### src/rtl/ps2_rx_fifo.sv
// ps2_rx_fifo: PS/2 device-to-host receiver with a show-ahead scancode FIFO
// and a history of the last popped bytes.
//   clk, rst      : system clock, synchronous active-high reset
//   ps2_clk/data  : raw asynchronous PS/2 pins
//   rd            : pop strobe (ignored while empty)
//   data, ready   : FIFO head (8'h00 when empty), FIFO not empty
//   count         : bytes held
//   overflow      : sticky, good frame dropped while full; cleared by a pop
//   parity_err    : one-cycle pulse, frame dropped for bad parity
//   frame_err     : one-cycle pulse, frame dropped for bad stop bit or timeout
//   key_hist      : last popped bytes, newest in [7:0]
module ps2_rx_fifo #(
    parameter int FIFO_DEPTH  = 8,
    parameter int HIST_BYTES  = 4,
    parameter int TIMEOUT_CYC = 50000
) (
    input  logic                            clk,
    input  logic                            rst,
    input  logic                            ps2_clk,
    input  logic                            ps2_data,
    input  logic                            rd,
    output logic [7:0]                      data,
    output logic                            ready,
    output logic [$clog2(FIFO_DEPTH):0]     count,
    output logic                            overflow,
    output logic                            parity_err,
    output logic                            frame_err,
    output logic [8*HIST_BYTES-1:0]         key_hist
);
    localparam int AW = $clog2(FIFO_DEPTH);
    localparam int CW = AW + 1;
    localparam int TW = $clog2(TIMEOUT_CYC + 1);
    localparam int HW = 8 * HIST_BYTES;

    typedef enum logic [1:0] {ST_IDLE, ST_DATA, ST_PARITY, ST_STOP} state_t;

    state_t          state_q, state_d;
    logic [1:0]      clk_sync_q, clk_sync_d, dat_sync_q, dat_sync_d;
    logic [2:0]      clk_samp_q, clk_samp_d, dat_samp_q, dat_samp_d;
    logic [2:0]      bitcnt_q, bitcnt_d;
    logic [7:0]      shift_q, shift_d;
    logic            par_q, par_d;
    logic [TW-1:0]   tmo_q, tmo_d;
    logic            parity_err_q, parity_err_d, frame_err_q, frame_err_d;
    logic [7:0]      mem_q [FIFO_DEPTH];
    logic [7:0]      mem_d [FIFO_DEPTH];
    logic [AW-1:0]   wr_ptr_q, wr_ptr_d, rd_ptr_q, rd_ptr_d;
    logic [CW-1:0]   count_q, count_d;
    logic            overflow_q, overflow_d;
    logic [HW-1:0]   hist_q, hist_d;

    logic            fall, bit_in, push, pop, full, wr_en;
    logic [7:0]      head;

    always_comb begin
        clk_sync_d   = {clk_sync_q[0], ps2_clk};
        dat_sync_d   = {dat_sync_q[0], ps2_data};
        clk_samp_d   = {clk_samp_q[1:0], clk_sync_q[1]};
        dat_samp_d   = {dat_samp_q[1:0], dat_sync_q[1]};
        // [2] is the oldest stage; data is taken from the stage of the same
        // age as the first low clock sample.
        fall         = (clk_samp_q == 3'b100);
        bit_in       = dat_samp_q[1];

        state_d      = state_q;
        bitcnt_d     = bitcnt_q;
        shift_d      = shift_q;
        par_d        = par_q;
        tmo_d        = tmo_q;
        parity_err_d = 1'b0;
        frame_err_d  = 1'b0;
        push         = 1'b0;

        if (state_q != ST_IDLE) begin
            tmo_d = tmo_q + 1'b1;
        end

        if (fall) begin
            tmo_d = '0;
            case (state_q)
                ST_IDLE: begin
                    if (!bit_in) begin
                        state_d  = ST_DATA;
                        bitcnt_d = '0;
                    end
                end
                ST_DATA: begin
                    shift_d  = {bit_in, shift_q[7:1]};
                    bitcnt_d = bitcnt_q + 1'b1;
                    if (bitcnt_q == 3'd7) state_d = ST_PARITY;
                end
                ST_PARITY: begin
                    par_d   = bit_in;
                    state_d = ST_STOP;
                end
                ST_STOP: begin
                    state_d = ST_IDLE;
                    if (!(^{shift_q, par_q})) parity_err_d = 1'b1;
                    else if (!bit_in)         frame_err_d  = 1'b1;
                    else                      push         = 1'b1;
                end
                default: state_d = ST_IDLE;
            endcase
        end else if (state_q != ST_IDLE && tmo_q == TW'(TIMEOUT_CYC - 1)) begin
            state_d     = ST_IDLE;
            tmo_d       = '0;
            frame_err_d = 1'b1;
        end
    end

    always_comb begin
        head       = mem_q[rd_ptr_q];
        full       = (count_q == CW'(FIFO_DEPTH));
        pop        = rd && (count_q != '0);
        // A push into a full FIFO succeeds when the same cycle frees a slot.
        wr_en      = push && (!full || pop);
        mem_d      = mem_q;
        wr_ptr_d   = wr_ptr_q;
        rd_ptr_d   = rd_ptr_q;
        count_d    = count_q;
        overflow_d = overflow_q;
        hist_d     = hist_q;

        if (pop) begin
            rd_ptr_d   = rd_ptr_q + 1'b1;
            hist_d     = hist_q << 8;
            hist_d[7:0] = head;
            overflow_d = 1'b0;
        end
        if (wr_en) begin
            mem_d[wr_ptr_q] = shift_q;
            wr_ptr_d        = wr_ptr_q + 1'b1;
        end
        if (push && !wr_en) overflow_d = 1'b1;

        case ({wr_en, pop})
            2'b10:   count_d = count_q + 1'b1;
            2'b01:   count_d = count_q - 1'b1;
            default: count_d = count_q;
        endcase
    end

    always_ff @(posedge clk) begin
        if (rst) begin
            state_q      <= ST_IDLE;
            clk_sync_q   <= '1;
            dat_sync_q   <= '1;
            clk_samp_q   <= '1;
            dat_samp_q   <= '1;
            bitcnt_q     <= '0;
            shift_q      <= '0;
            par_q        <= 1'b0;
            tmo_q        <= '0;
            parity_err_q <= 1'b0;
            frame_err_q  <= 1'b0;
            for (int unsigned i = 0; i < FIFO_DEPTH; i++) mem_q[i] <= '0;
            wr_ptr_q     <= '0;
            rd_ptr_q     <= '0;
            count_q      <= '0;
            overflow_q   <= 1'b0;
            hist_q       <= '0;
        end else begin
            state_q      <= state_d;
            clk_sync_q   <= clk_sync_d;
            dat_sync_q   <= dat_sync_d;
            clk_samp_q   <= clk_samp_d;
            dat_samp_q   <= dat_samp_d;
            bitcnt_q     <= bitcnt_d;
            shift_q      <= shift_d;
            par_q        <= par_d;
            tmo_q        <= tmo_d;
            parity_err_q <= parity_err_d;
            frame_err_q  <= frame_err_d;
            mem_q        <= mem_d;
            wr_ptr_q     <= wr_ptr_d;
            rd_ptr_q     <= rd_ptr_d;
            count_q      <= count_d;
            overflow_q   <= overflow_d;
            hist_q       <= hist_d;
        end
    end

    assign data       = (count_q == '0) ? 8'h00 : head;
    assign ready      = (count_q != '0);
    assign count      = count_q;
    assign overflow   = overflow_q;
    assign parity_err = parity_err_q;
    assign frame_err  = frame_err_q;
    assign key_hist   = hist_q;
endmodule

### config.mk
export PLATFORM = ihp-sg13g2
export DESIGN_NAME = ps2_rx_fifo
export DESIGN_NICKNAME = d
export VERILOG_FILES = /design/src/rtl/ps2_rx_fifo.sv
export SDC_FILE = /design/constraint.sdc
export NUM_CORES = 1
export LEC_CHECK = 0
export BUFFER_PORTS_ARGS = -buffer_cell sg13g2_buf_4
export CORE_MARGIN = 22
export CORE_UTILIZATION = 55
export CTS_BUF_LIST = sg13g2_buf_2 sg13g2_buf_4 sg13g2_buf_8
export DETAILED_ROUTE_END_ITERATION = 7
export HOLD_SLACK_MARGIN = 0.03
export PLACE_DENSITY_LB_ADDON = 0.12
export SYNTH_ARGS = -nofsm -noshare
export SYNTH_HDL_FRONTEND = slang
export SYNTH_SLANG_ARGS = --single-unit
### constraint.sdc
create_clock -name clk -period 2 [get_ports clk]
set_clock_uncertainty 0.1 [all_clocks]
set_input_delay 0.4 -clock clk [delete_from_list [all_inputs] [get_ports clk]]
set_output_delay 0.4 -clock clk [all_outputs]
set_load 0.01 [all_outputs]
# Yosys cells after proc, flatten, opt, wreduce, memory -nomap -nowiden
# Index checks and enable logic that the tools add are counted.
# totals
register_bits,148
output_inout_bits,48
word_cells,99
# classes
bitwise,4
n_lt_le_gt_ge,3
n_reduce_logical,23
n_mux,27
eq_ne,12
n_addsub,6
# ops
cell,count
$bwmux W64,1
$mux W8,4
$bmux W8 S3,1
$demux W8 S3,1
$add A16 B1 Y16 const B,1
$eq A16 B16 Y1 const B,1
$mux W1,12
$reduce_bool A2 Y1,5
$add A3 B1 Y3 const B,3
$reduce_xor A9 Y1,1
$ge A4 B4 Y1 const B,2
$mux W2,4
$not A3 Y4,2
$pmux W2 S4,1
$pmux W4 S2,1
$eq A2 B2 Y1 const B,3
$eq A3 B3 Y1 const B,2
$ne A3 B3 Y1 const B,2
$pmux W3 S2,1
$reduce_and A3 Y1,2
$reduce_or A3 Y1,2
$logic_and A1 B1 Y1,5
$add A4 B1 Y4 const B,1
$eq A2 B1 Y1 const B,2
other kinds (12),15

# Depth between registers and ports, before layout
# Gate-level depths: netlist (run 1).
# logic_depth
ltp_word,8
mapped_depth,11
depth_no_buf,7

# Worst setup path after synthesis (run 1)
# No wires, ideal clock.
# synth_path
path_type,register -> output
start,reg rd_ptr_q[0]
end,out data[0]
stages_incl_launch_ff,6
t_required_ns,1.500
t_arrival_ns,1.198
n_path_buf,2
path_slack_ns,0.302
cell_sequence,dfrbpq_1 > buf_2 > buf_1 > mux4_1 > mux2_1 > and2_1
# synth_via
elab_chain_len,5
# synth_lines
item,line_no,source
from (decl),47,"logic [AW-1:0] wr_ptr_q, wr_ptr_d, rd_ptr_q, rd_ptr_d;"
from (signal assigned),176,rd_ptr_q <= rd_ptr_d;
$not A3 Y4 (implied by the code),112,head = mem_q[rd_ptr_q];
$bmux W8 S3,112,
$mux W8 (implied by the code) (2 in a row),112,
$mux W8,183,assign data = (count_q == '0) ? 8'h00 : head;
to (decl),22,"output logic [7:0] data,"
# No other way between the ends. The select of a mux whose other input is x is not followed.

# Final worst setup path (run 1)
# layout_path
start,reg rd_ptr_q[1]
end,out data[3]
# The elaborated chain is that of the path after synthesis.

==> results of run 1 <==
==> metal layers <==
layer   part of all wire (%)  global-route usage [%]  wire [um]  vias to the layer above
Metal3                    43                    12.0       9770                      104
Metal4                   2.5                       0        579                        0
Metal2                    55                    20.1      12500                     2437
Metal1                     -                       -          -                     2978
Metal5                     0                       0          0                        -
==> layout by cell type, fill, tap and decap left out, types with 11 or more instances in the layout <==
cell type,instances
dfrbpq_1,147
buf_8,52
mux4_1,16
and2_1,17
o21ai_1,26
tiehi,148
mux2_1,11
xnor2_1,20
nand2_1,117
or2_1,15
nor3_1,14
a21oi_1,79
inv_1,20
xor2_1,12
buf_1,70
buf_4,53
nor2_1,55
nand3b_1,25
nand2b_1,50
==> final timing paths <==
kind,start,to,slack [ns],depth (start not counted)
worst max register to register,shift_q[5]$_SDFFE_PP0P_,mem_q[57]$_SDFFE_PP0P_,0.20,9
worst min-delay path,rst,count[2]$_SDFFE_PP0P_,0.16,2
worst max-delay path,rd_ptr_q[1]$_SDFFE_PP0P_,data[3],0.09,5
worst min register to register,clk_sync_q[1]$_SDFF_PP1_,clk_samp_q[0]$_SDFF_PP1_,0.18,1
==> cell families after synthesis <==
family	count (synthesis)	synth area share (%)
muxes	28	6.23
xor gates and xnor gates	32	3.49
buffers and inverters	69	5.79
and+or+nand+nor	338	22.4
other	1	0.0545
AOI/OAI and AO/OA	109	7.51
DFF	148	54.5
==> registers in the layout, summed over array words and instances (netlist names), 3 cells and up <==
name        cells
tmo_q          16
mem_q          64
wr_ptr_q        3
count           4
clk_samp_q      3
rd_ptr_q        3
bitcnt_q        3
key_hist       32
shift_q         8
==> layout make-up <==
class                           count  area share [%]
Sequential cell                   148            44.6
Clock inverter                     12           0.402
Tie cell                          148            6.61
Timing Repair Buffer              130            8.52
Clock buffer                       49            7.11
Multi-Input combinational cell    507            32.5
Inverter                            8           0.268
==> repair_timing <==
action,in CTS,in global routing
setup endpoints to repair,8,0
hold buffers,0,0
gates resized for setup,2,0
==> power by group through the flow <==
stage | sequential (mW) | combinational [mW] | clock [mW]
floorplan | 4.09 | 0.237 | 0
global placement | 4.10 | 0.325 | 0
detailed placement | 4.10 | 0.330 | 0
CTS | 4.07 | 0.331 | 2.79
global route | 4.07 | 0.363 | 2.92
finish | 4.07 | 0.334 | 2.77
==> through the flow <==
stage	std cells	setup WS (ns)	utilization [%]	cell area (um^2)
after global routing	1002	0.00914	69.3	16300
after floorplan	872	0.302	-	14400
after detailed placement	941	0.199	64.1	15000
after global placement	941	0.226	64.1	15000
after CTS	1002	0.0709	69.3	16300
final	1002	0.0901	69.3	16300
==> worst max-delay path, cell delays in order, from the launching register on <==
cell	delay (ns)
dfrbpq_1	0.29
buf_1	0.25
mux4_1	0.21
mux2_1	0.17
and2_1	0.10
buf_4	0.08
==> out/results.txt, run 1 <==
Combinational group share of total power: 4.7%
Crit-path max FO: 7
Tap cell count: 0
Routed wire length: 22.8 mm
Sum Neg Setup Slack: 0 ns
Part of the cycle the worst path needs: 95.5%
Failing checks: fanout limit
DRT Pass-1 Iters: 4
Total track usage: 7.81%
Switching portion of total power: 16.1%
Most common flop cell mapped by yosys: dfrbpq_1
Detail Placement HPWL: 17.5 mm
CTS tree: built
Vias in the first global route: 5630
Pins over their fanout limit: 1
RSZ-0062 raised after global routing: no
P&R area growth vs syn: 22.1%
Clock Sinks: 148
Clock power share: 38.6%
Fmax: 524 MHz
Boundary pin count: 53
Number of H-tree levels: 5
Synthesized cell area: 13300 um^2
Critical Path RT: 1.50 ns
Max-cap violations: 0
Antenna viol nets, final: 0
Chip height: 200 um
Via count: 5519
Status: finished with violations
Avg Inst Size Synth: 18.4 um^2
Core footprint: 23400 um^2
Wirelength per Cell: 22.8 um
Post-synth top cells: dfrbpq_1 (148), nand2_1 (117), a21oi_1 (79), nor2_1 (55), nand2b_1 (50)
Synth top area cells: dfrbpq_1 (54%), nand2_1 (6.4%), a21oi_1 (5.4%)
Flop pwr share: 56.7%
Max VDD drop: 13.3 mV
Setup Viol. Count Final: 0
P_sw: 1.15 mW
P per Cell Area: 441 nW/um^2
Post-synth top area cell: dfrbpq_1
Final Hold Fails: 0
Leakage dissipation: 547 nW
PortBufs: 52
Via density: 5.51
Skew-Pair Late Insertion Delay: 0.31 ns
Antenna violations before repair: 0
Global-route wire length before repair: 36.4 mm
FILL cells: 1079
Die area: 39800 um^2
CTS max path bufs: 3
Num CTS Buffers: 49
Area of the multi-input gates: 5280 um^2
Grt ovf: 0
Synthesized instance count: 725
Worst-path clk slew: 0.03 ns
Die W: 200 um
Nets: 997
Yosys cell types: 37
Rel. slew slack: 84.2%
CP Class: register to output pin
Total power draw: 7.17 mW
Min-delay worst type: input pin to register
Post-CTS Setup Inserts: 0
Initial Util: 56.8%
Crit. End Element: output pin
Register area share after synthesis: 54.5%
Antenna cells: 0
Top cell type's share of synthesized area: 54.5%
#FFs+latches synth: 148
Layout cell share with drive strength beyond 1: 12.1%
Clock root buffer: buf_8
Crit path time final: 1.91 ns
Pin count of the biggest net entering global routing: 17
Gp weighted congestion: 0.520
Register Area: 7250 um^2
Worst hold margin: 0.159 ns
Synth warnings: 1
DRC Markers: 0
Row count: 40
CP Launch Type: register
Most frequent cell after synthesis: dfrbpq_1
Cell Int Power: 6.02 mW
Crit path DAT: 1.41 ns
Least-Margin Pin Slew: 0.397 ns
DR iter-0 viols: 328
Slew Viols, Final: 0
No activity file was read; power rests on OpenSTA's default activity.
==> inputs of run 2 (changes only) <==
ABC_AREA = 1   (was unset)
CORE_UTILIZATION = 61   (was 55)
==> run 2 against run 1 <==
Via count up 13%. Synthesized area decreased by 3.7%. The flow still finishes with violations (fanout limit). Cell area is 2.2% lower. Final cell count up 8.8%.
==> out/results.txt, run 2 <==
Status: finished with violations
Failing checks: fanout limit
Total track usage: 9.47%
RSZ-0062 raised after global routing: no
# hold bufs at CTS: 0
Max reg flops: 64
Final Hold Fails: 0
DRT Pass-1 Iters: 4
Vias in the first global route: 6021
Skew-Pair Late Insertion Delay: 0.30 ns
Part of the cycle the worst path needs: 95.2%
Pins over their fanout limit: 1
Initial Util: 61.7%
Number of H-tree levels: 5
Post-synth top area cell: dfrbpq_1
Most flop-heavy register: mem_q
Global-route wire length before repair: 39.6 mm
Grt peak-use layer: Metal2
Gp weighted congestion: 0.514
Most frequent cells in the layout: tiehi (148), dfrbpq_1 (147), a21oi_1 (145)
Register area share after synthesis: 56.6%
DR iter-0 viols: 530
Via count: 6232
Pin count of the biggest net entering global routing: 17
Fmax: 525 MHz
Setup Viol. Count Final: 0
CP Class: register to output pin
Post-synth top cells: dfrbpq_1 (148), a21oi_1 (145), o21ai_1 (131), inv_1 (113), nand2_1 (50)
Synth top area cells: dfrbpq_1 (57%), a21oi_1 (10%), o21ai_1 (9.3%)
Metal2 Track Usage GR: 26.8%
Rel. slew slack: 86.5%
Clock root buffer: buf_8
Wirelength per Cell: 23.0 um
Leading cell type in the layout, fill and taps excluded: tiehi
Grt ovf: 0
Synth warnings: 1
Clock Sinks: 148
Chip height: 189 um
DRC Markers: 0
CTS max path bufs: 3
Min-delay worst type: input pin to register
Leakage dissipation: 400 nW
Boundary pin count: 53
Tap cell count: 0
Core footprint: 20800 um^2
CTS tree: built
Antenna violations before repair: 0
#FFs+latches synth: 148
P per Cell Area: 555 nW/um^2
Most frequent cell after synthesis: dfrbpq_1
Top cell type's share of synthesized area: 56.6%
Avg Inst Size Synth: 15.9 um^2
Via density: 5.72
Detail Placement HPWL: 19.0 mm
Synthesized cell area: 12800 um^2
Nets: 1085
Antenna cells: 0
Worst hold margin: 0.161 ns
Crit path time final: 1.90 ns
Die area: 35700 um^2
CP Launch Type: register
Crit. End Element: output pin
Antenna viol nets, final: 0
Yosys cell types: 27
Grt Metal3 use: 12.6%
Routed wire length: 25.1 mm
Worst-path clk slew: 0.02 ns
Synthesized instance count: 807
Row count: 38
Metal4 usage: 0.238%
Most common flop cell mapped by yosys: dfrbpq_1
PortBufs: 52
Crit-path max FO: 8
Max VDD drop: 8.62 mV
Critical Path RT: 1.50 ns
Layout cell share with drive strength beyond 1: 13.5%
Sum Neg Setup Slack: 0 ns
Max-cap violations: 0
Die W: 189 um
P&R area growth vs syn: 24.1%
Num CTS Buffers: 49
Slew Viols, Final: 0
Crit path DAT: 1.40 ns
Least-Margin Pin Slew: 0.338 ns
-- run 2: cell count changes after synthesis, moves of 25 or more --
cell      delta
a21oi_1     +66
inv_1      +105
nand2_1     -67
nand2b_1    -42
nand3b_1    -25
o21ai_1    +105
-- run 2: worst paths after layout --
check	endpoint	cells after the start	slack [ns]	startpoint
min	state_q[0]$_SDFFE_PP0P_	2	0.16	rst
min reg2reg	dat_samp_q[0]$_SDFF_PP1_	1	0.17	dat_sync_q[1]$_SDFF_PP1_
max reg2reg	mem_q[11]$_SDFFE_PP0P_	14	0.11	clk_samp_q[1]$_SDFF_PP1_
max	data[2]	8	0.1	rd_ptr_q[0]$_SDFFE_PP0P_
-- run 2: cell type report --
class                   instances  area, um^2
clock buffers                  49        1160
inverters                     119         662
multi-input cells             484        4350
fillers                       914        4850
flip-flops and latches        148        7250
clock inverters                12        65.3
repair buffers                130        1340
tie cells                     148        1070
-- run 2: repair_timing --
action	CTS	global route
gates resized for setup	5	7
setup buffers	0	5
endpoints found under the setup margin	5	19
-- run 2: kinds of logic (layout without fill, tap and decap cells) --
family	Yosys count	count (layout)	synth area share, %
flops	148	148	56.6
other cells	1	148	0.0567
simple gates	196	196	13.1
compound gates	282	282	20.1
buf+inv	174	310	9.48
xor+xnor	6	6	0.680
-- run 2: routing by layer --
layer   vias up  wire, um
Metal1     3196         -
Metal2     2801     14500
Metal3      228      9260
Metal4        7      1290
Metal5        -        80
-- run 2: report_power, final --
group	internal [mW]	switching, mW	total, mW
logic	0.632	0.877	1.51
registers	4.41	0.171	4.58
clock network	1.81	0.933	2.74
total	6.85	1.98	8.83
-- run 2: critical path, stage by stage (launching register included) --
cell and delay (ns):
dfrbpq_1 0.23, buf_2 0.16, buf_2 0.15, a21oi_1 0.08, o21ai_1 0.09, nand3_1 0.15, nand2_1 0.10, nor2_1 0.06
buf_4 0.09
-- run 2: stage by stage --
| stage | worst slack (ns) | utilization (%) | instance area (um^2) | total power, mW | std cells |
|---|---|---|---|---|---|
| floorplan | 0.401 | - | 13900 | 5.33 | 954 |
| CTS | 0.0245 | 76.4 | 15800 | 8.84 | 1085 |
| global placement | 0.240 | 70.4 | 14600 | 6.02 | 1024 |
| finish | 0.0965 | 76.6 | 15900 | 8.83 | 1090 |
| global route | 0.00310 | 76.6 | 15900 | 9.17 | 1090 |
| detailed placement | 0.115 | 70.4 | 14600 | 6.08 | 1024 |
==> inputs of run 3 (changes only) <==
CORE_ASPECT_RATIO = 1.4   (was unset)
==> run 3 against run 2 <==
The run still ends with fanout limit unresolved. First-iteration DRC count shrank 13%. Final cell count increased by 0.73%. Cell area is 0.51% higher. Global-route usage rose by 0.31 points. Clock power is essentially flat. Power rose by 0.37%. Critical path depth did not move. Core utilization is 0.45 points higher. Combinational power barely moved. Routed wire length increased by 2.2%. Worst setup slack improved by 0.018 ns. Register-to-register slack better by 0.08 ns.
==> out/results.txt, run 3 (synthesis results as in run 2) <==
Most frequent cells in the layout: tiehi (148), dfrbpq_1 (145), a21oi_1 (144)
CTS max path bufs: 3
Crit-path max FO: 8
Cells along the critical path: buf_1 > buf_2 > a21oi_1 > o21ai_1 > nand3_1 > nand2_1 > nor2_1 > buf_4
# hold bufs at CTS: 0
Slew Viols, Final: 0
CP Launch Type: register
Min-delay worst type: input pin to register
Setup Viol. Count Final: 0
Antenna cells: 0
CP Class: register to output pin
Initial Util: 61.8%
Part of the cycle the worst path needs: 94.3%
Routed wire length: 25.7 mm
Layout cell share with drive strength beyond 1: 13.9%
Worst hold margin: 0.162 ns
Leakage dissipation: 399 nW
Nets: 1093
Crit. End Element: output pin
Crit path from: rd_ptr_q[1]$_SDFFE_PP0P_
RSZ-0062 raised after global routing: no
Antenna viol nets, final: 0
Worst-path clk slew: 0.03 ns
Num CTS Buffers: 49
FF-to-FF End: tmo_q[15]$_SDFFE_PP0P_
Hold path cells: 2
Grt ovf: 0
Global-route wire length before repair: 39.8 mm
Sum Neg Setup Slack: 0 ns
Gp weighted congestion: 0.545
Max VDD drop: 9.64 mV
Tap cell count: 0
Pins over their fanout limit: 1
Skew-Pair Late Insertion Delay: 0.30 ns
Core footprint: 20700 um^2
Total track usage: 9.78%
Hold Path End: clk_sync_q[0]$_SDFF_PP1_
Post-route cell area: 16000 um^2
Max-cap violations: 0
Leading cell type in the layout, fill and taps excluded: tiehi
Die W: 166 um
Pin count of the biggest net entering global routing: 17
Final Hold Fails: 0
Worst reg2reg setup slack: 0.19 ns
Die area: 35900 um^2
PortBufs: 52
Least-Margin Pin Slew: 0.275 ns
Fin util: 77.1%
Antenna violations before repair: 1
Total power draw: 8.86 mW
Crit path time final: 1.89 ns
Buf+Inv Stages, Crit Path: 3
Fmax: 530 MHz
Row count: 45
Detail Placement HPWL: 19.4 mm
Most flop-heavy register: mem_q
CTS tree: built
Via density: 5.84
Slowest-stage cell, CP: dfrbpq_2
Number of H-tree levels: 5
Max reg flops: 64
P&R area growth vs syn: 24.8%
Hold path startpoint: ps2_clk
CP top delay family: buffers and inverters
Status: finished with violations
Vias in the first global route: 5978
DR iter-0 viols: 460
RR Startpoint: state_q[1]$_SDFFE_PP0P_
Clock root buffer: buf_8
Failing checks: fanout limit
Boundary pin count: 53
Chip height: 215 um
DRC Markers: 0
Reg2Reg Depth: 14
Critical Path RT: 1.50 ns
Worst path max stage delay: 0.23 ns
Clock Sinks: 148
DP Area: 14700 um^2
DRT Pass-1 Iters: 4
Wirelength per Cell: 23.4 um
Via count: 6409
P per Cell Area: 554 nW/um^2
Crit path DAT: 1.39 ns
Rel. slew slack: 89.0%
-- run 3: changes by cell type in the layout (fill, tap and decap cells not counted), sizes merged --
cell / previous run / this run
buf: 179 / 187
-- run 3: how the worst max path moves through the flow --
stage / end / cells after the start
2_1_floorplan: mem_q[14]$_SDFFE_PP0P_ / 17
4_1_cts: data[3] / 8
5_1_grt: data[1] / 8
3_3_place_gp: data[0] / 8
6_report: data[2] / 8
3_5_place_dp: tmo_q[15]$_SDFFE_PP0P_ / 14
-- run 3: timing repair --
action                                  CTS  global route
setup buffers                             0             3
resized for setup                         3            13
endpoints found under the setup margin    8            10
pin swaps                                 0             1
cloned                                    0             0
-- run 3: layout make-up --
class | count | area [um^2]
fillers | 879 | 4760
flip-flops and latches | 148 | 7260
inverters | 119 | 664
repair buffers | 138 | 1400
clock buffers | 49 | 1160
tie cells | 148 | 1070
multi-input cells | 484 | 4360
clock inverters | 12 | 65.3
-- run 3: layer usage --
layer	GRT usage [%]	routed length (um)	vias to the layer above	share of wire, %
Metal1	-	-	3207	-
Metal2	29.6	14700	2891	57
Metal3	11.3	8690	305	34
Metal4	0.879	2220	6	8.7
Metal5	0	59	-	0.23
-- run 3: worst register-to-register path, stage by stage (launching register included) --
cell	delay, ns
dfrbpq_1	0.22
nor2_2	0.08
nor3_2	0.14
nand2_2	0.10
nor2b_2	0.11
nand2_2	0.07
nor2b_2	0.09
nand2_2	0.09
nor3_2	0.12
nand2_2	0.08
nor2b_2	0.08
nand2_1	0.09
nor2b_2	0.11
a21oi_1	0.08
nor3_1	0.11
-- run 3: power by group --
group | switching [mW] | internal [mW]
clock | 0.940 | 1.81
combinational | 0.900 | 0.642
sequential | 0.162 | 4.41
total | 2.00 | 6.86
-- run 3: metrics by stage --
stage / instances / setup WS, ns
after global routing: 1098 / 0.0151
after global placement: 1034 / 0.258
final: 1098 / 0.114
after detailed placement: 1034 / 0.187
after floorplan: 954 / 0.401
after CTS: 1095 / 0.00102
